===== config.mk =====
export PLATFORM = asap7
export DESIGN_NAME = phase_timer_flat
export DESIGN_NICKNAME = d
export VERILOG_FILES = /design/src/rtl/phase_timer_if.sv /design/src/rtl/phase_timer.sv /design/src/flat_wrapper.sv
export SDC_FILE = /design/constraint.sdc
export NUM_CORES = 1
export LEC_CHECK = 0
export BUFFER_PORTS_ARGS = -buffer_cell BUFx2_ASAP7_75t_R
export CORE_MARGIN = 1.2
export CORE_UTILIZATION = 45
export CORNER = WC
export DETAILED_ROUTE_END_ITERATION = 7
export HOLD_SLACK_MARGIN = 8.0
export SETUP_SLACK_MARGIN = 10.0
export SLEW_MARGIN = 20
export SYNTH_ARGS = -nofsm -noshare
export SYNTH_HDL_FRONTEND = slang
export SYNTH_SLANG_ARGS = --single-unit
export TNS_END_PERCENT = 50

===== constraint.sdc =====
# times in ps, capacitances in fF
create_clock -name clk -period 740 [get_ports clk]
set_clock_uncertainty 15 [all_clocks]
set_input_delay 74 -clock clk [delete_from_list [all_inputs] [get_ports clk]]
set_output_delay 74 -clock clk [all_outputs]
set_load 1 [all_outputs]

===== src/rtl/phase_timer_if.sv =====
// phase_timer_if: controller <-> phase timer bus
//   state       controller state (IDLE=00, RED=01, GREEN=10, YELLOW=11)
//   timer_value remaining ticks of the current phase
//   timer_done  one-cycle pulse when the phase expires
//   tick        one-cycle pulse per countdown step
//   blink       phase-aligned square wave, 0 in IDLE
interface phase_timer_if;
  logic [1:0] state;
  logic [3:0] timer_value;
  logic       timer_done;
  logic       tick;
  logic       blink;
  modport master (output state, input timer_value, timer_done, tick, blink);
  modport slave (input state, output timer_value, timer_done, tick, blink);
endinterface


===== src/rtl/phase_timer.sv =====
// phase_timer: per-phase countdown, done pulse and blink for the traffic-light controller
//   clk   system clock
//   reset synchronous, active-high
//   tmr   slave side of phase_timer_if (state in; timer_value, timer_done, tick, blink out)
module phase_timer #(
  parameter int TICK_DIV   = 125000000,
  parameter int BLINK_DIV  = 31250000,
  parameter int RED_SEC    = 9,
  parameter int GREEN_SEC  = 9,
  parameter int YELLOW_SEC = 3
) (
  input logic           clk,
  input logic           reset,
  phase_timer_if.slave  tmr
);
  localparam int PW = TICK_DIV > 1 ? $clog2(TICK_DIV) : 1;
  localparam int BW = BLINK_DIV > 1 ? $clog2(BLINK_DIV) : 1;
  // a zero duration would never produce timer_done, so it is promoted to one tick
  localparam logic [3:0] RED_D    = RED_SEC == 0 ? 4'd1 : 4'(RED_SEC);
  localparam logic [3:0] GREEN_D  = GREEN_SEC == 0 ? 4'd1 : 4'(GREEN_SEC);
  localparam logic [3:0] YELLOW_D = YELLOW_SEC == 0 ? 4'd1 : 4'(YELLOW_SEC);
  localparam logic [PW-1:0] P_LAST = PW'(TICK_DIV - 1);
  localparam logic [BW-1:0] B_LAST = BW'(BLINK_DIV - 1);
  logic [1:0]    state_q;
  logic [PW-1:0] presc_q, presc_d;
  logic [BW-1:0] bcnt_q, bcnt_d;
  logic [3:0]    tv_q, tv_d, dur;
  logic          done_q, done_d, tick_q, tick_d, blink_q, blink_d;
  logic          idle, chg, pwrap, bwrap;
  assign idle  = tmr.state == 2'd0;
  assign chg   = tmr.state != state_q;
  assign pwrap = presc_q == P_LAST;
  assign bwrap = bcnt_q == B_LAST;
  assign dur   = tmr.state == 2'd1 ? RED_D : tmr.state == 2'd2 ? GREEN_D : YELLOW_D;
  // idle clears everything; a state change reloads and swallows any coincident tick
  always_comb begin
    tv_d    = 4'd0;
    presc_d = '0;
    bcnt_d  = '0;
    done_d  = 1'b0;
    tick_d  = 1'b0;
    blink_d = 1'b0;
    if (!idle && chg) begin
      tv_d = dur;
    end else if (!idle) begin
      presc_d = pwrap ? '0 : presc_q + 1'b1;
      tick_d  = pwrap;
      tv_d    = !pwrap ? tv_q : tv_q > 4'd1 ? tv_q - 4'd1 : 4'd0;
      done_d  = pwrap && tv_q == 4'd1;
      bcnt_d  = bwrap ? '0 : bcnt_q + 1'b1;
      blink_d = bwrap ? !blink_q : blink_q;
    end
  end
  always_ff @(posedge clk) begin
    if (reset) begin
      state_q <= 2'd0;
      presc_q <= '0;
      bcnt_q  <= '0;
      tv_q    <= 4'd0;
      done_q  <= 1'b0;
      tick_q  <= 1'b0;
      blink_q <= 1'b0;
    end else begin
      state_q <= tmr.state;
      presc_q <= presc_d;
      bcnt_q  <= bcnt_d;
      tv_q    <= tv_d;
      done_q  <= done_d;
      tick_q  <= tick_d;
      blink_q <= blink_d;
    end
  end
  assign tmr.timer_value = tv_q;
  assign tmr.timer_done  = done_q;
  assign tmr.tick        = tick_q;
  assign tmr.blink       = blink_q;
endmodule


===== src/flat_wrapper.sv =====
// flat-port wrapper written by rule: the top's interface ports become plain ports
module phase_timer_flat 
#(
  parameter int TICK_DIV   = 125000000,
  parameter int BLINK_DIV  = 31250000,
  parameter int RED_SEC    = 9,
  parameter int GREEN_SEC  = 9,
  parameter int YELLOW_SEC = 3
)
  (clk, reset, tmr_state, tmr_timer_value, tmr_timer_done, tmr_tick, tmr_blink);
  phase_timer_if tmr_i ();
  input logic clk;
  input logic reset;
  input wire logic [$bits(tmr_i.state)-1:0] tmr_state;
  output wire logic [$bits(tmr_i.timer_value)-1:0] tmr_timer_value;
  output wire logic [$bits(tmr_i.timer_done)-1:0] tmr_timer_done;
  output wire logic [$bits(tmr_i.tick)-1:0] tmr_tick;
  output wire logic [$bits(tmr_i.blink)-1:0] tmr_blink;
  assign tmr_i.state = tmr_state;
  assign tmr_timer_value = tmr_i.timer_value;
  assign tmr_timer_done = tmr_i.timer_done;
  assign tmr_tick = tmr_i.tick;
  assign tmr_blink = tmr_i.blink;
  phase_timer #(.TICK_DIV(TICK_DIV), .BLINK_DIV(BLINK_DIV), .RED_SEC(RED_SEC), .GREEN_SEC(GREEN_SEC), .YELLOW_SEC(YELLOW_SEC)) u_core (.clk(clk), .reset(reset), .tmr(tmr_i));
endmodule

===== asap7_excerpts/config.mk =====
# From asap7/config.mk (excerpt)
# The design's config.mk overrides what is set with ?=.
export DONT_USE_CELLS          = *x1p*_ASAP7* *xp*_ASAP7*
export DONT_USE_CELLS          += SDF* ICG*
export IO_PLACER_H             ?= M4
export IO_PLACER_V             ?= M5
export PLACE_DENSITY ?= 0.60
export MIN_ROUTING_LAYER       ?= M2
export MIN_CLK_ROUTING_LAYER   ?= M4
export MAX_ROUTING_LAYER       ?= M7

===== asap7_excerpts/tech.lef =====
# From asap7/lef/asap7_tech_1x_201209.lef (excerpt)
LAYER M1
  TYPE ROUTING ;
  DIRECTION VERTICAL ;
  PITCH 0.036 ;
  WIDTH 0.018 ;
END M1
LAYER M2
  TYPE ROUTING ;
  DIRECTION HORIZONTAL ;
  WIDTH 0.018 ;
  PITCH 0.045 0.036 ;
END M2
LAYER M3
  TYPE ROUTING ;
  DIRECTION VERTICAL ;
  PITCH 0.036 ;
  WIDTH 0.018 ;
END M3
LAYER M4
  TYPE ROUTING ;
  DIRECTION HORIZONTAL ;
  PITCH 0.048 ;
  WIDTH 0.024 ;
END M4
LAYER M5
  TYPE ROUTING ;
  DIRECTION VERTICAL ;
  PITCH 0.048 ;
  WIDTH 0.024 ;
END M5
LAYER M6
  TYPE ROUTING ;
  DIRECTION HORIZONTAL ;
  PITCH 0.064 ;
  WIDTH 0.032 ;
END M6
LAYER M7
  TYPE ROUTING ;
  DIRECTION VERTICAL ;
  PITCH 0.064 ;
  WIDTH 0.032 ;
  TYPE ROUTING ;
  DIRECTION VERTICAL ;
END M7
# From asap7/lef/asap7sc7p5t_28_R_1x_220121a.lef (excerpt)
SITE asap7sc7p5t
  CLASS CORE ;
  SIZE 0.054 BY 0.270 ;
END asap7sc7p5t

===== asap7_excerpts/setRC.tcl =====
# From asap7/setRC.tcl (excerpt)
# kohm/um and fF/um, for estimates until the routed wires are extracted.
set_layer_rc -layer M2 -resistance 4.62311E-02 -capacitance 1.84542E-01
set_layer_rc -layer M3 -resistance 3.63251E-02 -capacitance 1.53955E-01
set_layer_rc -layer M4 -resistance 2.03083E-02 -capacitance 1.89434E-01
set_layer_rc -layer M5 -resistance 1.93005E-02 -capacitance 1.71593E-01
set_layer_rc -layer M6 -resistance 1.18619E-02 -capacitance 1.76146E-01
set_layer_rc -layer M7 -resistance 1.25311E-02 -capacitance 1.47030E-01
set_wire_rc -signal -resistance 3.23151E-02 -capacitance 1.73323E-01
set_wire_rc -clock -resistance 5.13971E-02 -capacitance 1.44549E-01

===== asap7_excerpts/cells.lib =====
/* An excerpt, not the whole library; the values are those that the flow read. Cells: for some kinds
   of gate, the type with the most total area after synthesis of the first run. It also covers part
   of the worst setup path after layout of the first run. Some of that path's arcs have their delay
   table, with only the index points near the path's slews and loads. Of an arc's conditions, only
   those that set its delay on the path are kept. All files have the units and conditions of the
   first. Other cells, attributes and tables are omitted. */
/* asap7/lib/NLDM/asap7sc7p5t_OA_RVT_SS_nldm_211120.lib.gz */
library (asap7sc7p5t_OA_RVT_SS_nldm_211120) {
  delay_model : table_lookup;
  capacitive_load_unit (1,ff);
  leakage_power_unit : "1pW";
  time_unit : "1ps";
  voltage_unit : "1V";
  nom_temperature : 100;
  nom_voltage : 0.63;
  operating_conditions (PVT_0P63V_100C) {
    process : 1;
    temperature : 100;
    voltage : 0.63;
  }
  cell (OAI21x1_ASAP7_75t_R) {
    area : 0.11664;
    leakage_power () {
      value : 1909.21;
    }
    pin (Y) {
      direction : output;
      function : "(!A1 * !A2) + (!B)";
      max_capacitance : 46.08;
    }
    pin (A1) {
      direction : input;
      capacitance : 1.02824;
    }
    pin (A2) {
      direction : input;
      capacitance : 0.874367;
    }
    pin (B) {
      direction : input;
      capacitance : 1.16756;
    }
  }
}
/* asap7/lib/NLDM/asap7sc7p5t_SEQ_RVT_SS_nldm_220123.lib */
library (asap7sc7p5t_SEQ_RVT_SS_nldm_220123) {
  lu_table_template (delay_template_7x7) {
    variable_1 : input_net_transition;
    variable_2 : total_output_net_capacitance;
  }
  cell (DFFHQNx1_ASAP7_75t_R) {
    area : 0.2916;
    leakage_power () {
      value : 3148.24;
    }
    pin (QN) {
      direction : output;
      function : "IQN";
      max_capacitance : 46.08;
      timing () {
        related_pin : "CLK";
        timing_sense : non_unate;
        timing_type : rising_edge;
        cell_fall (delay_template_7x7) {
          index_1 ("20, 40, 80, 160");
          index_2 ("2.88, 5.76, 11.52");
          values ( \
            "95.7604, 114.813, 145.952", \
            "102.591, 121.647, 152.842", \
            "113.216, 132.27, 163.476", \
            "128.135, 147.19, 178.431" \
          );
        }
      }
    }
    pin (CLK) {
      direction : input;
      capacitance : 0.446638;
    }
    pin (D) {
      direction : input;
      capacitance : 0.524726;
    }
    ff (IQN,IQNN) {
      clocked_on : "CLK";
      next_state : "!D";
    }
  }
}
/* asap7/lib/NLDM/asap7sc7p5t_SIMPLE_RVT_SS_nldm_211120.lib.gz */
library (asap7sc7p5t_SIMPLE_RVT_SS_nldm_211120) {
  lu_table_template (delay_template_7x7_x1) {
    variable_1 : input_net_transition;
    variable_2 : total_output_net_capacitance;
  }
  cell (AND2x2_ASAP7_75t_R) {
    area : 0.08748;
    pin (Y) {
      direction : output;
      function : "(A * B)";
      max_capacitance : 92.16;
      timing () {
        related_pin : "B";
        timing_sense : positive_unate;
        timing_type : combinational;
        cell_rise (delay_template_7x7_x1) {
          index_1 ("10, 20");
          index_2 ("1.44, 2.88, 5.76");
          values ( \
            "29.6422, 35.3243, 45.3045", \
            "32.8624, 38.5289, 48.544" \
          );
        }
      }
    }
    pin (A) {
      direction : input;
      capacitance : 0.447496;
    }
    pin (B) {
      direction : input;
      capacitance : 0.490388;
    }
  }
  cell (AND3x1_ASAP7_75t_R) {
    area : 0.08748;
    leakage_power () {
      value : 1507.8;
    }
    pin (Y) {
      direction : output;
      function : "(A * B * C)";
      max_capacitance : 46.08;
    }
    pin (A) {
      direction : input;
      capacitance : 0.548668;
    }
    pin (B) {
      direction : input;
      capacitance : 0.511133;
    }
    pin (C) {
      direction : input;
      capacitance : 0.510343;
    }
  }
  cell (NAND2x1_ASAP7_75t_R) {
    area : 0.08748;
    leakage_power () {
      value : 1019.9;
    }
    pin (Y) {
      direction : output;
      function : "(!A) + (!B)";
      max_capacitance : 46.08;
    }
    pin (A) {
      direction : input;
      capacitance : 0.924899;
    }
    pin (B) {
      direction : input;
      capacitance : 0.924444;
    }
  }
  cell (OR3x1_ASAP7_75t_R) {
    area : 0.08748;
    leakage_power () {
      value : 1201.74;
    }
    pin (Y) {
      direction : output;
      function : "(A) + (B) + (C)";
      max_capacitance : 46.08;
      timing () {
        related_pin : "B";
        timing_sense : positive_unate;
        timing_type : combinational;
        cell_fall (delay_template_7x7_x1) {
          index_1 ("20, 40, 80, 160, 320");
          index_2 ("2.88, 5.76, 11.52");
          values ( \
            "60.1678, 75.676, 104.29", \
            "64.4964, 80.0209, 108.62", \
            "72.5394, 88.192, 116.881", \
            "83.9435, 100.062, 129.31", \
            "101.278, 117.925, 147.395" \
          );
        }
      }
    }
    pin (A) {
      direction : input;
      capacitance : 0.549179;
    }
    pin (B) {
      direction : input;
      capacitance : 0.510903;
    }
    pin (C) {
      direction : input;
      capacitance : 0.511424;
    }
  }
  cell (XOR2x2_ASAP7_75t_R) {
    area : 0.16038;
    pin (Y) {
      direction : output;
      function : "(A * !B) + (!A * B)";
      max_capacitance : 92.16;
      timing () {
        related_pin : "B";
        timing_sense : negative_unate;
        timing_type : combinational;
        when : "A";
        cell_rise (delay_template_7x7_x1) {
          index_1 ("40, 80");
          index_2 ("1.44, 2.88, 5.76");
          values ( \
            "59.9333, 65.8999, 76.2168", \
            "69.838, 75.7896, 86.1243" \
          );
        }
      }
    }
    pin (A) {
      direction : input;
      capacitance : 0.847255;
    }
    pin (B) {
      direction : input;
      capacitance : 0.901156;
    }
  }
}

=== Yosys cells after proc, flatten, opt, wreduce, memory -nomap -nowiden ===
Index checks and enable logic that the tools add are counted.

* Flip-flop bits (word level): 61
* Latch bits: 0
* Memory bits (writable): 0
* Bits in read-only memories: 0
* Input bits: 4
* Output and inout bits: 7
* Word-level logic and storage cells: 32
* Memories kept: 0

* $add $sub $neg: 3
* Multiply operators: 0
* Div/mod/pow operators: 0
* Magnitude comparators: 1
* Eq/ne operators: 6
* Shift operators: 0
* Mux-type cells: 6
* Bitwise operators: 0
* Reduce and logical (&&, ||, !) cells: 9

{| class="wikitable"
|+ Operators with widths
! operator !! count
|-
| adder 27 x 1 -> 27 bit, second input constant || 1
|-
| == test 27 bit, second input constant || 1
|-
| adder 25 x 1 -> 25 bit, second input constant || 1
|-
| == test 25 bit, second input constant || 1
|-
| 2-to-1 mux 4 bit || 6
|-
| OR reduction 4 bit || 2
|-
| == test 4 x 1 -> 1 bit, second input constant || 1
|-
| greater-than comparator 4 x 1 -> 1 bit, second input constant || 1
|-
| subtractor 4 x 1 -> 4 bit, second input constant || 1
|-
| nonzero test 3 bit || 1
|-
| OR reduction 3 bit || 1
|-
| == test 2 x 1 -> 1 bit, second input constant || 1
|-
| == test 2 bit, second input constant || 1
|-
| logical AND 1 bit || 2
|-
| zero test 1 bit || 2
|-
| zero test 2 bit || 1
|-
| inequality test 2 bit || 1
|}

=== Longest topological paths before layout ===
Gate-level depths: netlist of the first run.

* Depth in word-level cells: 5
* Gate-level depth with buffers: 9
* Gate-level depth less buffers: 6

=== Worst setup path before layout of the first run ===
Ideal clock, no wire load.

* Path kind: flip-flop to flip-flop
* From: reg u_core.bcnt_q[0]
* To: reg u_core.bcnt_q[19]
* Setup time: 26.9 ps
* Arrival: 511.5 ps
* Required time: 698.1 ps
* Path slack: 186.6 ps
* Stages on the path, launching flop included: 9
* Buffers on the path: 2
* Period minus slack after synthesis: 553.4 ps
* Path through: DFFHQNx1 -> OR5x1 -> OR5x1 -> BUFx3 -> OR3x1 -> OR3x1 -> NAND2x1 -> OA211x2 -> BUFx6f

* Cells in the longest elaborated chain, start to end: 2
* Elaborated cells between the ends (all ways): 3
* Those cells by class: 1 x add/sub; 1 x eq/ne; 1 x reduce/logical

{| class="wikitable"
|+ RTL lines
! item !! RTL line !! text
|-
| from (decl) || phase_timer.sv:26 || <nowiki>logic [BW-1:0] bcnt_q, bcnt_d;</nowiki>
|-
| from (signal assigned) || phase_timer.sv:66 || <nowiki>bcnt_q <= bcnt_d;</nowiki>
|-
| branches (longest 2 deep; another with adder 25 x 1 -> 25 bit) || n/a ||
|}

Several ways; the timed one is not identified.
A chain may end at the register's enable or synchronous reset.

=== Final worst setup path of the first run ===
* From: reg u_core.presc_q[0]
* To: reg u_core.presc_q[25]

* Cells in the longest elaborated chain, start to end: 2
* Elaborated cells between the ends (all ways): 3
* Those cells by class: 1 x add/sub; 1 x eq/ne; 1 x reduce/logical

{| class="wikitable"
|+ RTL lines
! item !! RTL line !! text
|-
| from (decl) || phase_timer.sv:25 || <nowiki>logic [PW-1:0] presc_q, presc_d;</nowiki>
|-
| from (signal assigned) || phase_timer.sv:65 || <nowiki>presc_q <= presc_d;</nowiki>
|-
| branches (longest 2 deep; another with adder 27 x 1 -> 27 bit) || n/a ||
|}

Several ways; the timed one is not identified.

=== Cells and area after synthesis of the first run, for the excerpt's cell types ===
{| class="wikitable"
|+ Cells by type
! cell !! count !! total area (um^2)
|-
| DFFHQNx1 || 61 || 17.788
|-
| AND3x1 || 40 || 3.499
|-
| NAND2x1 || 32 || 2.799
|-
| OR3x1 || 23 || 2.012
|-
| OAI21x1 || 16 || 1.866
|-
| AND2x2 || 16 || 1.400
|-
| XOR2x2 || 8 || 1.283
|-
| types not in the excerpt (20) || 111 || 10.454
|-
| all cells || 307 || 41.101
|}

=== Worst setup path after layout of the first run, arc by arc ===
With extracted wires. A load is pins plus wire; the timer also models wire resistance, so a delay can differ from the table's value at that load.

* Path kind: flip-flop to flip-flop
* Launch clock arrival: 92.4 ps

{| class="wikitable"
|+ Arcs
! cell !! pins !! edges !! input wire delay (ps) !! input slew (ps) !! fanout !! output load (fF) !! arc delay (ps) !! output arrival (ps)
|-
| DFFHQNx1 || CLK -> QN || rise -> fall || 0.0 || 48.4 || 5 || 3.70 || 110.2 || 202.6
|-
| OR5x1 || A -> Y || fall -> fall || 0.2 || 64.0 || 5 || 3.57 || 93.3 || 296.1
|-
| OR3x1 || B -> Y || fall -> fall || 0.3 || 57.4 || 10 || 7.13 || 89.6 || 386.0
|-
| OR3x1 || B -> Y || fall -> fall || 1.8 || 85.7 || 8 || 6.80 || 93.7 || 481.4
|-
| OR4x1 || D -> Y || fall -> fall || 0.7 || 82.4 || 4 || 3.13 || 86.5 || 568.6
|-
| XOR2x2 || B -> Y || fall -> rise || 0.2 || 48.3 || 1 || 0.50 || 58.1 || 626.9
|-
| AND2x2 || B -> Y || rise -> rise || 0.0 || 14.5 || 1 || 0.56 || 27.6 || 654.6
|}

* Arrival: 654.6 ps
* Required time: 796.7 ps
* Path slack: 142.1 ps

==> results of run 1 <==
==> cell usage in the layout, fill, tap and decap left out, types with 10 or more instances in the layout <==
cell type / synthesis / final
OR2x2: 13 / 13
NOR2x1: 10 / 10
OR4x1: 11 / 11
BUFx2: 10 / 22
AND3x1: 40 / 40
OR3x1: 23 / 23
DFFHQNx1: 61 / 61
NAND2x1: 32 / 32
INVx1: 19 / 19
OAI21x1: 16 / 16
AND2x2: 16 / 16
==> cell usage after synthesis <==
cell type / number
BUFx2: 10
AND3x2: 1
DFFHQNx1: 61
OR5x1: 8
AO21x1: 3
BUFx6f: 4
XNOR2x2: 2
NAND2x1: 32
OR3x1: 23
OR4x1: 11
OA21x2: 4
OR2x2: 13
NOR2x1: 10
NAND3x1: 2
AOI21x1: 5
NOR3x1: 2
XOR2x2: 8
AND3x1: 40
AO221x1: 1
OAI21x1: 16
AO32x1: 2
AND5x1: 2
INVx1: 19
OA211x2: 7
AND2x2: 16
AND4x1: 4
BUFx3: 1
==> worst reg2reg max path, delay by kind of cell, from the launching register on <==
kind | cells | stage delay, ps
DFF | 1 | 110
and+or+nand+nor | 5 | 394
xor gates and xnor gates | 1 | 58
==> layer usage <==
layer  routed length [um]  track usage (%)  vias up
M7                      0                0        -
M6                      0                0        0
M5                     11            1.418        0
M4                     30            2.576       12
M3                    252            9.338       59
M2                    283            12.69     1373
M1                      -                -     1087
==> worst max-delay path by stage <==
| stage | slack, ps | startpoint | cells after the start | end |
|---|---|---|---|---|
| finish | 142 | u_core.presc_q[0] | 6 | u_core.presc_q[25] |
| global route | 127 | u_core.presc_q[0] | 6 | u_core.presc_q[25] |
| CTS | 144 | u_core.presc_q[0] | 6 | u_core.presc_q[25] |
| detailed placement | 153 | u_core.presc_q[0] | 6 | u_core.presc_q[25] |
| global placement | 159 | u_core.presc_q[0] | 6 | u_core.presc_q[25] |
| floorplan | 187 | u_core.bcnt_q[0] | 8 | u_core.bcnt_q[19] |
==> repair_timing <==
action	CTS	global route
hold endpoints to repair	4	0
hold buffers	3	0
setup buffers	0	0
==> final cells by class <==
type / count / share of cell area (%)
tap: 68 / 4.456
clock buffer: 13 / 3.637
timing repair buffer: 13 / 2.130
inverter: 19 / 1.868
clock inverter: 3 / 0.5570
sequential: 61 / 39.97
multi-input combinational: 212 / 47.38
==> registers in the layout, indices dropped and copies added (netlist names) <==
name and count:
u_core.state_q 2, u_core.bcnt_q 25, u_core.tmr.blink 1, u_core.tmr.tick 1, u_core.tmr.timer_value 4, u_core.tmr.timer_done 1
u_core.presc_q 27
==> where the power goes <==
group	switching [uW]	internal [uW]
Sequential	0.743	76.8
Clock	29.2	32.5
Combinational	2.81	2.78
==> metrics by stage <==
step	cells	util [%]	area [sq um]	total power, uW	hold WS, ps
6_report	389	51.00	44.50	145.3	26.17
5_1_grt	389	51.00	44.50	149.4	19.69
4_1_cts	389	51.00	44.50	146.6	22.39
3_5_place_dp	370	48.61	42.41	86.82	73.60
3_3_place_gp	370	48.61	42.41	86.80	72.58
2_1_floorplan	307	-	41.10	85.92	69.16
==> logic make-up (layout without fill, tap and decap cells) <==
logic type / count (synthesis) / after routing / share of synthesized area, %
AO/OA/AOI/OAI: 38 / 38 / 10.50
XOR/XNOR: 10 / 10 / 3.902
buffers and inverters: 34 / 48 / 5.427
flip-flops: 61 / 61 / 43.28
AND/OR/NAND/NOR: 164 / 164 / 36.89
==> summary.txt, run 1 <==
Run status
  • Status: complete, no violations

Placed design
  • IO buf count: 10
  • Routability cong.: 0.5423
  • DP HPWL: 406.3 um
  • Place WS: 152.9 ps

Finish
  • Ant diodes: 0
  • Nets: 320
  • Fillers: 451
  • Multi-input logic area: 21.08 sq um
  • P&R area growth vs syn: 8.265%
  • FF/Latch Area: 17.79 sq um
  • Share of layout cells above drive strength 1: 24.92%

Worst setup path
  • Register-to-register setup slack: 142 ps
  • CP max FO: 10
  • Crit Reg-Reg Endpoint: u_core.presc_q[25]
  • CP max stage cell: DFFHQNx1
  • CP Capture Type: flop
  • Startpoint of the worst register-to-register path: u_core.presc_q[0]
  • Most used cell, CP: OR3x1
  • Reg2Reg Depth: 6
  • Crit path kind: reg -> reg
  • Critical Path Source Type: flop
  • Worst-path cell chain: OR5x1, OR3x1, OR3x1, OR4x1, XOR2x2, AND2x2
  • Worst path bufs/invs: 0
  • CP delay by family, top: simple AND/OR/NAND/NOR gates
  • CP max stage delay: 110 ps
  • Arrival time worst endpoint: 655 ps
  • Data required time of the critical path: 797 ps

STA
  • Setup violators final: 0
  • Worst-Margin Slew: 142.6 ps
  • Max Transition Viols Final: 0
  • Hold Violations, Final: 0
  • Slew HR: 55.42%
  • Fin crit share: 80.80%
  • Setup TNS: 0 ps
  • Final Critical Period: 597.9 ps
  • Highest clock rate: 1.673 GHz
  • Worst setup margin: 142.1 ps
  • RSZ-0062 raised after global routing: false

Clocking
  • CTS tree: built
  • Clk pin slew, worst setup/hold paths: 50 ps
  • CTS max path bufs: 2
  • Clk sinks: 61
  • CTS H-tree lvls: 3
  • Total CTS buffers: 9
  • Post-CTS resize count: 0
  • Skew-Pair Late Insertion Delay: 96 ps
  • CTS Root Cell: BUFx2

Floorplan
  • Die Ht: 11.96 um
  • Initial Util: 47.11%
  • Die area: 142.9 sq um
  • Core area: 87.25 sq um
  • I/O pin cnt: 11
  • Die width: 11.96 um
  • FP Rows: 34

Synth
  • Post-synthesis cell count: 307
  • Post-synth cell types: 27
  • Top post-synthesis cells by area: DFFHQNx1 43%, AND3x1 8.5%, NAND2x1 6.8%
  • Synth top area share: 43.28%
  • Synthesized area: 41.10 sq um
  • Total of warnings raised by yosys: 1
  • Synthesized Nets: 311
  • Syn Area/Cell: 0.1339 sq um
  • Leading area contributor after synthesis: DFFHQNx1
  • Yosys reg bits: 61
  • Seq/Total Area, Yosys: 43.28%

Min path
  • WHS Path Cells: 4
  • Hold wc startpoint: reset
  • Min-Delay Path Class: in -> reg
  • Hold path endpoint: u_core.tmr.timer_value[1]

GRT
  • Vias in the first global route: 2317
  • First-pass GRT wire length: 978 um
  • Pin count of the biggest net entering global routing: 27
  • All-layer global routing usage: 5.281%
  • Total gr overflow: 0

Routing
  • Final ANT Viol Nets: 0
  • Vias post-DR: 2531
  • Vias per cell: 6.506
  • Total wire length: 577 um
  • # DRC: 0
  • Drt wl/cell: 1.483 um
  • Pre-antenna DRT Iters: 3
  • DRT iter0 DRCs: 44

Job
  • Number of max-cap violations: 0

Power and ir drop
  • Leakage: 0.5296 uW
  • Pwr Density: 3266 nW/um^2
  • Maximum vdd ir drop: 1436 uV
Power figures use the tool's default switching activity.
==> run 2, diff against run 1 <==
Settings changed: PLACE_DENSITY set to 0.66.
Clock period 740 ps to 495 ps, I/O delays scaled along.
==> summary.txt, run 2 (synthesis gave the netlist of run 1 again) <==
STA
  • RSZ-0062 raised after global routing: true
  • Slew HR: 51.72%
  • Highest clock rate: 2.055 GHz
  • Max Transition Viols Final: 0
  • Hold Violations, Final: 0
  • Setup violators final: 0
  • Worst setup margin: 8.456 ps
  • Final Critical Period: 486.5 ps
  • Worst-Margin Slew: 154.5 ps
  • Fin crit share: 98.29%

Finish
  • Ant diodes: 0
  • Nets: 371
  • Design Area, Final: 48.01 sq um
  • Fillers: 450
  • Share of layout cells above drive strength 1: 35.48%
  • Most common cell after layout, fill and taps aside: BUFx2
  • P&R area growth vs syn: 16.81%
  • FF/Latch Area: 17.79 sq um
  • Multi-input logic area: 21.24 sq um
  • Most flops, register: u_core.presc_q
  • Commonest cells after routing, fill and taps aside: 68 x BUFx2, 61 x DFFHQNx1, 40 x AND3x1
  • Max FFs per register: 27

Power and ir drop
  • Pwr Density: 4065 nW/um^2
  • Maximum vdd ir drop: 1523 uV
  • Leakage: 0.6086 uW
  • Power Total: 195.2 uW

Clocking
  • CTS Root Cell: BUFx2
  • CTS H-tree lvls: 3
  • CTS max path bufs: 2
  • CTS tree: built
  • Clk sinks: 61
  • Total CTS buffers: 9
  • Skew-Pair Late Insertion Delay: 93 ps
  • Clk pin slew, worst setup/hold paths: 50 ps

Routing
  • # DRC: 0
  • Vias post-DR: 2804
  • DRT iter0 DRCs: 88
  • Total wire length: 633 um
  • Final ANT Viol Nets: 0
  • Drt wl/cell: 1.439 um
  • Pre-antenna DRT Iters: 4
  • Vias per cell: 6.373

Worst setup path
  • Worst path bufs/invs: 0
  • Worst-path cell chain: OR5x1, OR5x1, OR3x2, OR3x1, NAND2x1, AND3x1
  • CP max FO: 6
  • CP max stage cell: DFFHQNx1
  • Critical Path Source Type: flop
  • CP max stage delay: 90 ps
  • Most used cell, CP: OR5x1
  • Data required time of the critical path: 548 ps
  • Crit path kind: reg -> reg
  • Arrival time worst endpoint: 540 ps
  • CP Capture Type: flop
  • CP delay by family, top: simple AND/OR/NAND/NOR gates
  • Register-to-register setup slack: 8 ps

Floorplan
  • Core area: 87.25 sq um
  • Die width: 11.96 um
  • I/O pin cnt: 11
  • Die Ht: 11.96 um
  • Die area: 142.9 sq um
  • FP Rows: 34
  • Initial Util: 47.11%

GRT
  • Pin count of the biggest net entering global routing: 27
  • Vias in the first global route: 2625
  • Total gr overflow: 0
  • First-pass GRT wire length: 1.061 mm
  • All-layer global routing usage: 5.677%

Job
  • Number of max-cap violations: 0

Placed design
  • Place WS: 6.259 ps
  • DP HPWL: 450.8 um
  • Routability cong.: 0.5545
  • Cell Area, Placed: 45.34 sq um
  • IO buf count: 10

Run status
  • Status: complete, no violations

Min path
  • Min-Delay Path Class: in -> reg
[run 2: cell types whose count changed in the layout (fill, tap and decap cells not counted)]
cell    change
BUFx2      +46
BUFx3       +6
AND2x2      -1
AND2x4      +1
BUFx10      -1
BUFx24      -1
BUFx6f      +1
INVx3       +1
INVx5       -1
OR2x2       -1
OR2x6       +1
OR3x1       -1
OR3x2       +1
[run 2: worst min-delay path: stages]
cell	delay, ps
BUFx2	19
BUFx2	24
INVx1	24
OA21x2	33
[run 2: routing by layer]
layer	GRT usage (%)	wire, um	vias to the layer above
M4	1.746	35	16
M7	0	0	-
M3	10.59	297	78
M1	-	-	1189
M5	2.069	15	0
M6	0	0	0
M2	13.43	283	1521
[run 2: worst paths after layout]
kind	from	end	cells past startpoint
setup / recovery	u_core.bcnt_q[0]	u_core.bcnt_q[23]	6
hold reg to reg	u_core.tmr.timer_value[3]	u_core.tmr.timer_done	1
hold / removal	reset	u_core.tmr.timer_value[0]	4
setup reg to reg	u_core.bcnt_q[0]	u_core.bcnt_q[23]	6
[run 2: per-stage QoR]
stage | hold WS, ps | instances | TNS [ps] | util, %
floorplan | 45.46 | 307 | -367.4 | -
global placement | 75.11 | 409 | 0 | 51.97
detailed placement | 75.03 | 409 | 0 | 51.97
CTS | 12.49 | 433 | 0 | 54.28
global route | 10.30 | 440 | -8.980 | 55.03
finish | 14.24 | 440 | 0 | 55.03
[run 2: timing repair]
item	in CTS	in global routing
endpoints found under the setup margin	15	12
endpoints found under the hold margin	6	0
pin swaps	3	17
setup buffers	2	7
hold buffers	6	0
resized for setup	2	5
[run 2: layout make-up]
type                            instances  area share, %
Clock inverter                          3         0.4555
Inverter                               19          1.731
Tap cell                               68          4.130
Sequential cell                        61          37.05
Clock buffer                           13          2.338
Multi-Input combinational cell        212          44.25
Timing Repair Buffer                   64          10.05
[run 2: report_power, final]
group / internal (uW) / switching (uW) / total (uW) / leakage [uW]
logic: 4.87 / 4.58 / 9.88 / 0.435
clock network: 28.7 / 40.6 / 69.4 / 0.0197
registers: 115 / 0.969 / 116 / 0.154
==> run 3, diff against run 2 <==
Settings changed: CORE_UTILIZATION 45 to 40, PLACE_DENSITY 0.66 to unset.
==> summary.txt, run 3 (synthesis gave the netlist of run 1 again) <==
Power and ir drop
  • Switching share of power: 22.14%
  • Leakage: 0.6157 uW
  • P_int: 163.1 uW
  • Sw Pwr: 46.54 uW
  • Maximum vdd ir drop: 1750 uV
  • Pwr Density: 4340 nW/um^2
  • Power Total: 210.2 uW
  • Clock power frac: 40.0%
  • Flop pwr share: 55.2%
  • Comb power frac: 4.8%

Finish
  • Share of layout cells above drive strength 1: 35.22%
  • Most flops, register: u_core.presc_q
  • Nets: 371
  • P&R area growth vs syn: 17.84%
  • Most common cell after layout, fill and taps aside: BUFx2
  • Max FFs per register: 27
  • Ant diodes: 0
  • Commonest cells after routing, fill and taps aside: 68 x BUFx2, 61 x DFFHQNx1, 40 x AND3x1
  • Design Area, Final: 48.43 sq um
  • Finished Core Util: 49.61%

Worst setup path
  • Data required time of the critical path: 552 ps
  • CP max FO: 6
  • Crit path kind: reg -> reg
  • Reg2Reg Depth: 6
  • Startpoint of the worst register-to-register path: u_core.bcnt_q[4]
  • Arrival time worst endpoint: 536 ps
  • CP Capture Type: flop
  • Critical Path Source Type: flop
  • Worst setup startpoint: u_core.bcnt_q[4]
  • Register-to-register setup slack: 16 ps
  • Crit Reg-Reg Endpoint: u_core.bcnt_q[23]

Routing
  • WL M4: 39 um
  • M3 wire len: 310 um
  • # DRC: 0
  • Vias post-DR: 2769
  • Final ANT Viol Nets: 0
  • Vias per cell: 6.236
  • Drt wl/cell: 1.471 um
  • Total wire length: 653 um
  • M2 wire length: 292 um
  • Pre-antenna DRT Iters: 2
  • DRT iter0 DRCs: 61

Clocking
  • CTS H-tree lvls: 3
  • Clk pin slew, worst setup/hold paths: 46 ps
  • CTS Root Cell: BUFx2
  • Skew-Pair Late Insertion Delay: 95 ps
  • CTS tree: built
  • CTS max path bufs: 2
  • Clk sinks: 61
  • Total CTS buffers: 9

Floorplan
  • Initial Util: 42.10%
  • Die width: 12.54 um
  • Core area: 97.63 sq um
  • FP Rows: 36
  • Die area: 157.2 sq um
  • Die Ht: 12.54 um
  • I/O pin cnt: 11

Job
  • Number of max-cap violations: 0

Placed design
  • Cell Area, Placed: 45.45 sq um
  • Routability cong.: 0.5280
  • Place WS: 8.567 ps
  • IO buf count: 10
  • DP HPWL: 471 um

STA
  • Hold Violations, Final: 0
  • RSZ-0062 raised after global routing: true
  • Worst setup margin: 16.03 ps
  • Fin crit share: 96.76%
  • Slew HR: 72.34%
  • Setup violators final: 0
  • Highest clock rate: 2.088 GHz
  • Final Critical Period: 479.0 ps
  • Worst-Margin Slew: 88.50 ps
  • Max Transition Viols Final: 0

Min path
  • WHS Path Cells: 4
  • Hold wc startpoint: reset
  • Hold path endpoint: u_core.tmr.timer_value[0]
  • Min-Delay Path Class: in -> reg

GRT
  • Vias in the first global route: 2620
  • All-layer global routing usage: 5.558%
  • First-pass GRT wire length: 1.129 mm
  • Total gr overflow: 0
  • Pin count of the biggest net entering global routing: 17

Run status
  • Status: complete, no violations
[run 3: layer usage]
metal / up-vias / global-route usage (%) / share of wire [%]
M1: 1190 / - / -
M2: 1490 / 13.08 / 45
M3: 76 / 10.16 / 47
M4: 13 / 2.697 / 6.0
M5: 0 / 1.363 / 1.7
M6: 0 / 0 / 0
M7: - / 0 / 0
[run 3: cell type report]
cell class	count	area (sq um)
Fill cell	493	49.19
Sequential cell	61	17.79
Multi-Input combinational cell	213	21.32
Inverter	19	0.8311
Tap cell	72	2.100
Timing Repair Buffer	63	4.709
Clock inverter	1	0.07290
Clock buffer	15	1.618
[run 3: worst max path at each step]
stage                   endpoint  slack [ps]  cells past startpoint
6_report       u_core.bcnt_q[23]          16                      6
5_1_grt        u_core.bcnt_q[23]           1                      6
4_1_cts        u_core.bcnt_q[19]           8                      6
3_5_place_dp   u_core.bcnt_q[12]           9                      7
3_3_place_gp   u_core.bcnt_q[21]          11                      6
2_1_floorplan  u_core.bcnt_q[19]         -58                      8
[run 3: power by group through the flow]
stage | clock (uW) | combinational (uW) | sequential (uW)
floorplan | 0 | 7.25 | 121
global placement | 0 | 9.25 | 121
detailed placement | 0 | 9.31 | 121
CTS | 85.5 | 10.0 | 116
global route | 89.5 | 10.7 | 116
finish | 84.2 | 10.1 | 116
[run 3: repair_timing]
| item | in CTS | in global routing |
|---|---|---|
| setup endpoints to repair | 19 | 22 |
| cloned | 0 | 1 |
| pin swaps | 1 | 12 |
| endpoints found under the hold margin | 6 | 0 |
| gates resized for setup | 2 | 2 |
| setup buffers | 0 | 8 |
| hold buffers | 6 | 0 |
[run 3: critical path, cell delays in order (launching register included)]
cell and delay (ps):
DFFHQNx1 88, OR5x1 79, OR5x1 88, OR3x1 72, OR3x1 58, NAND2x1 19, AND3x1 38
[run 3: through the flow]
| step | hold WS (ps) | instances | TNS, ps |
|---|---|---|---|
| global placement | 73.35 | 413 | 0 |
| finish | 13.92 | 444 | 0 |
| CTS | 11.66 | 435 | 0 |
| floorplan | 45.46 | 307 | -367.4 |
| global route | 9.733 | 444 | 0 |
| detailed placement | 72.65 | 413 | 0 |
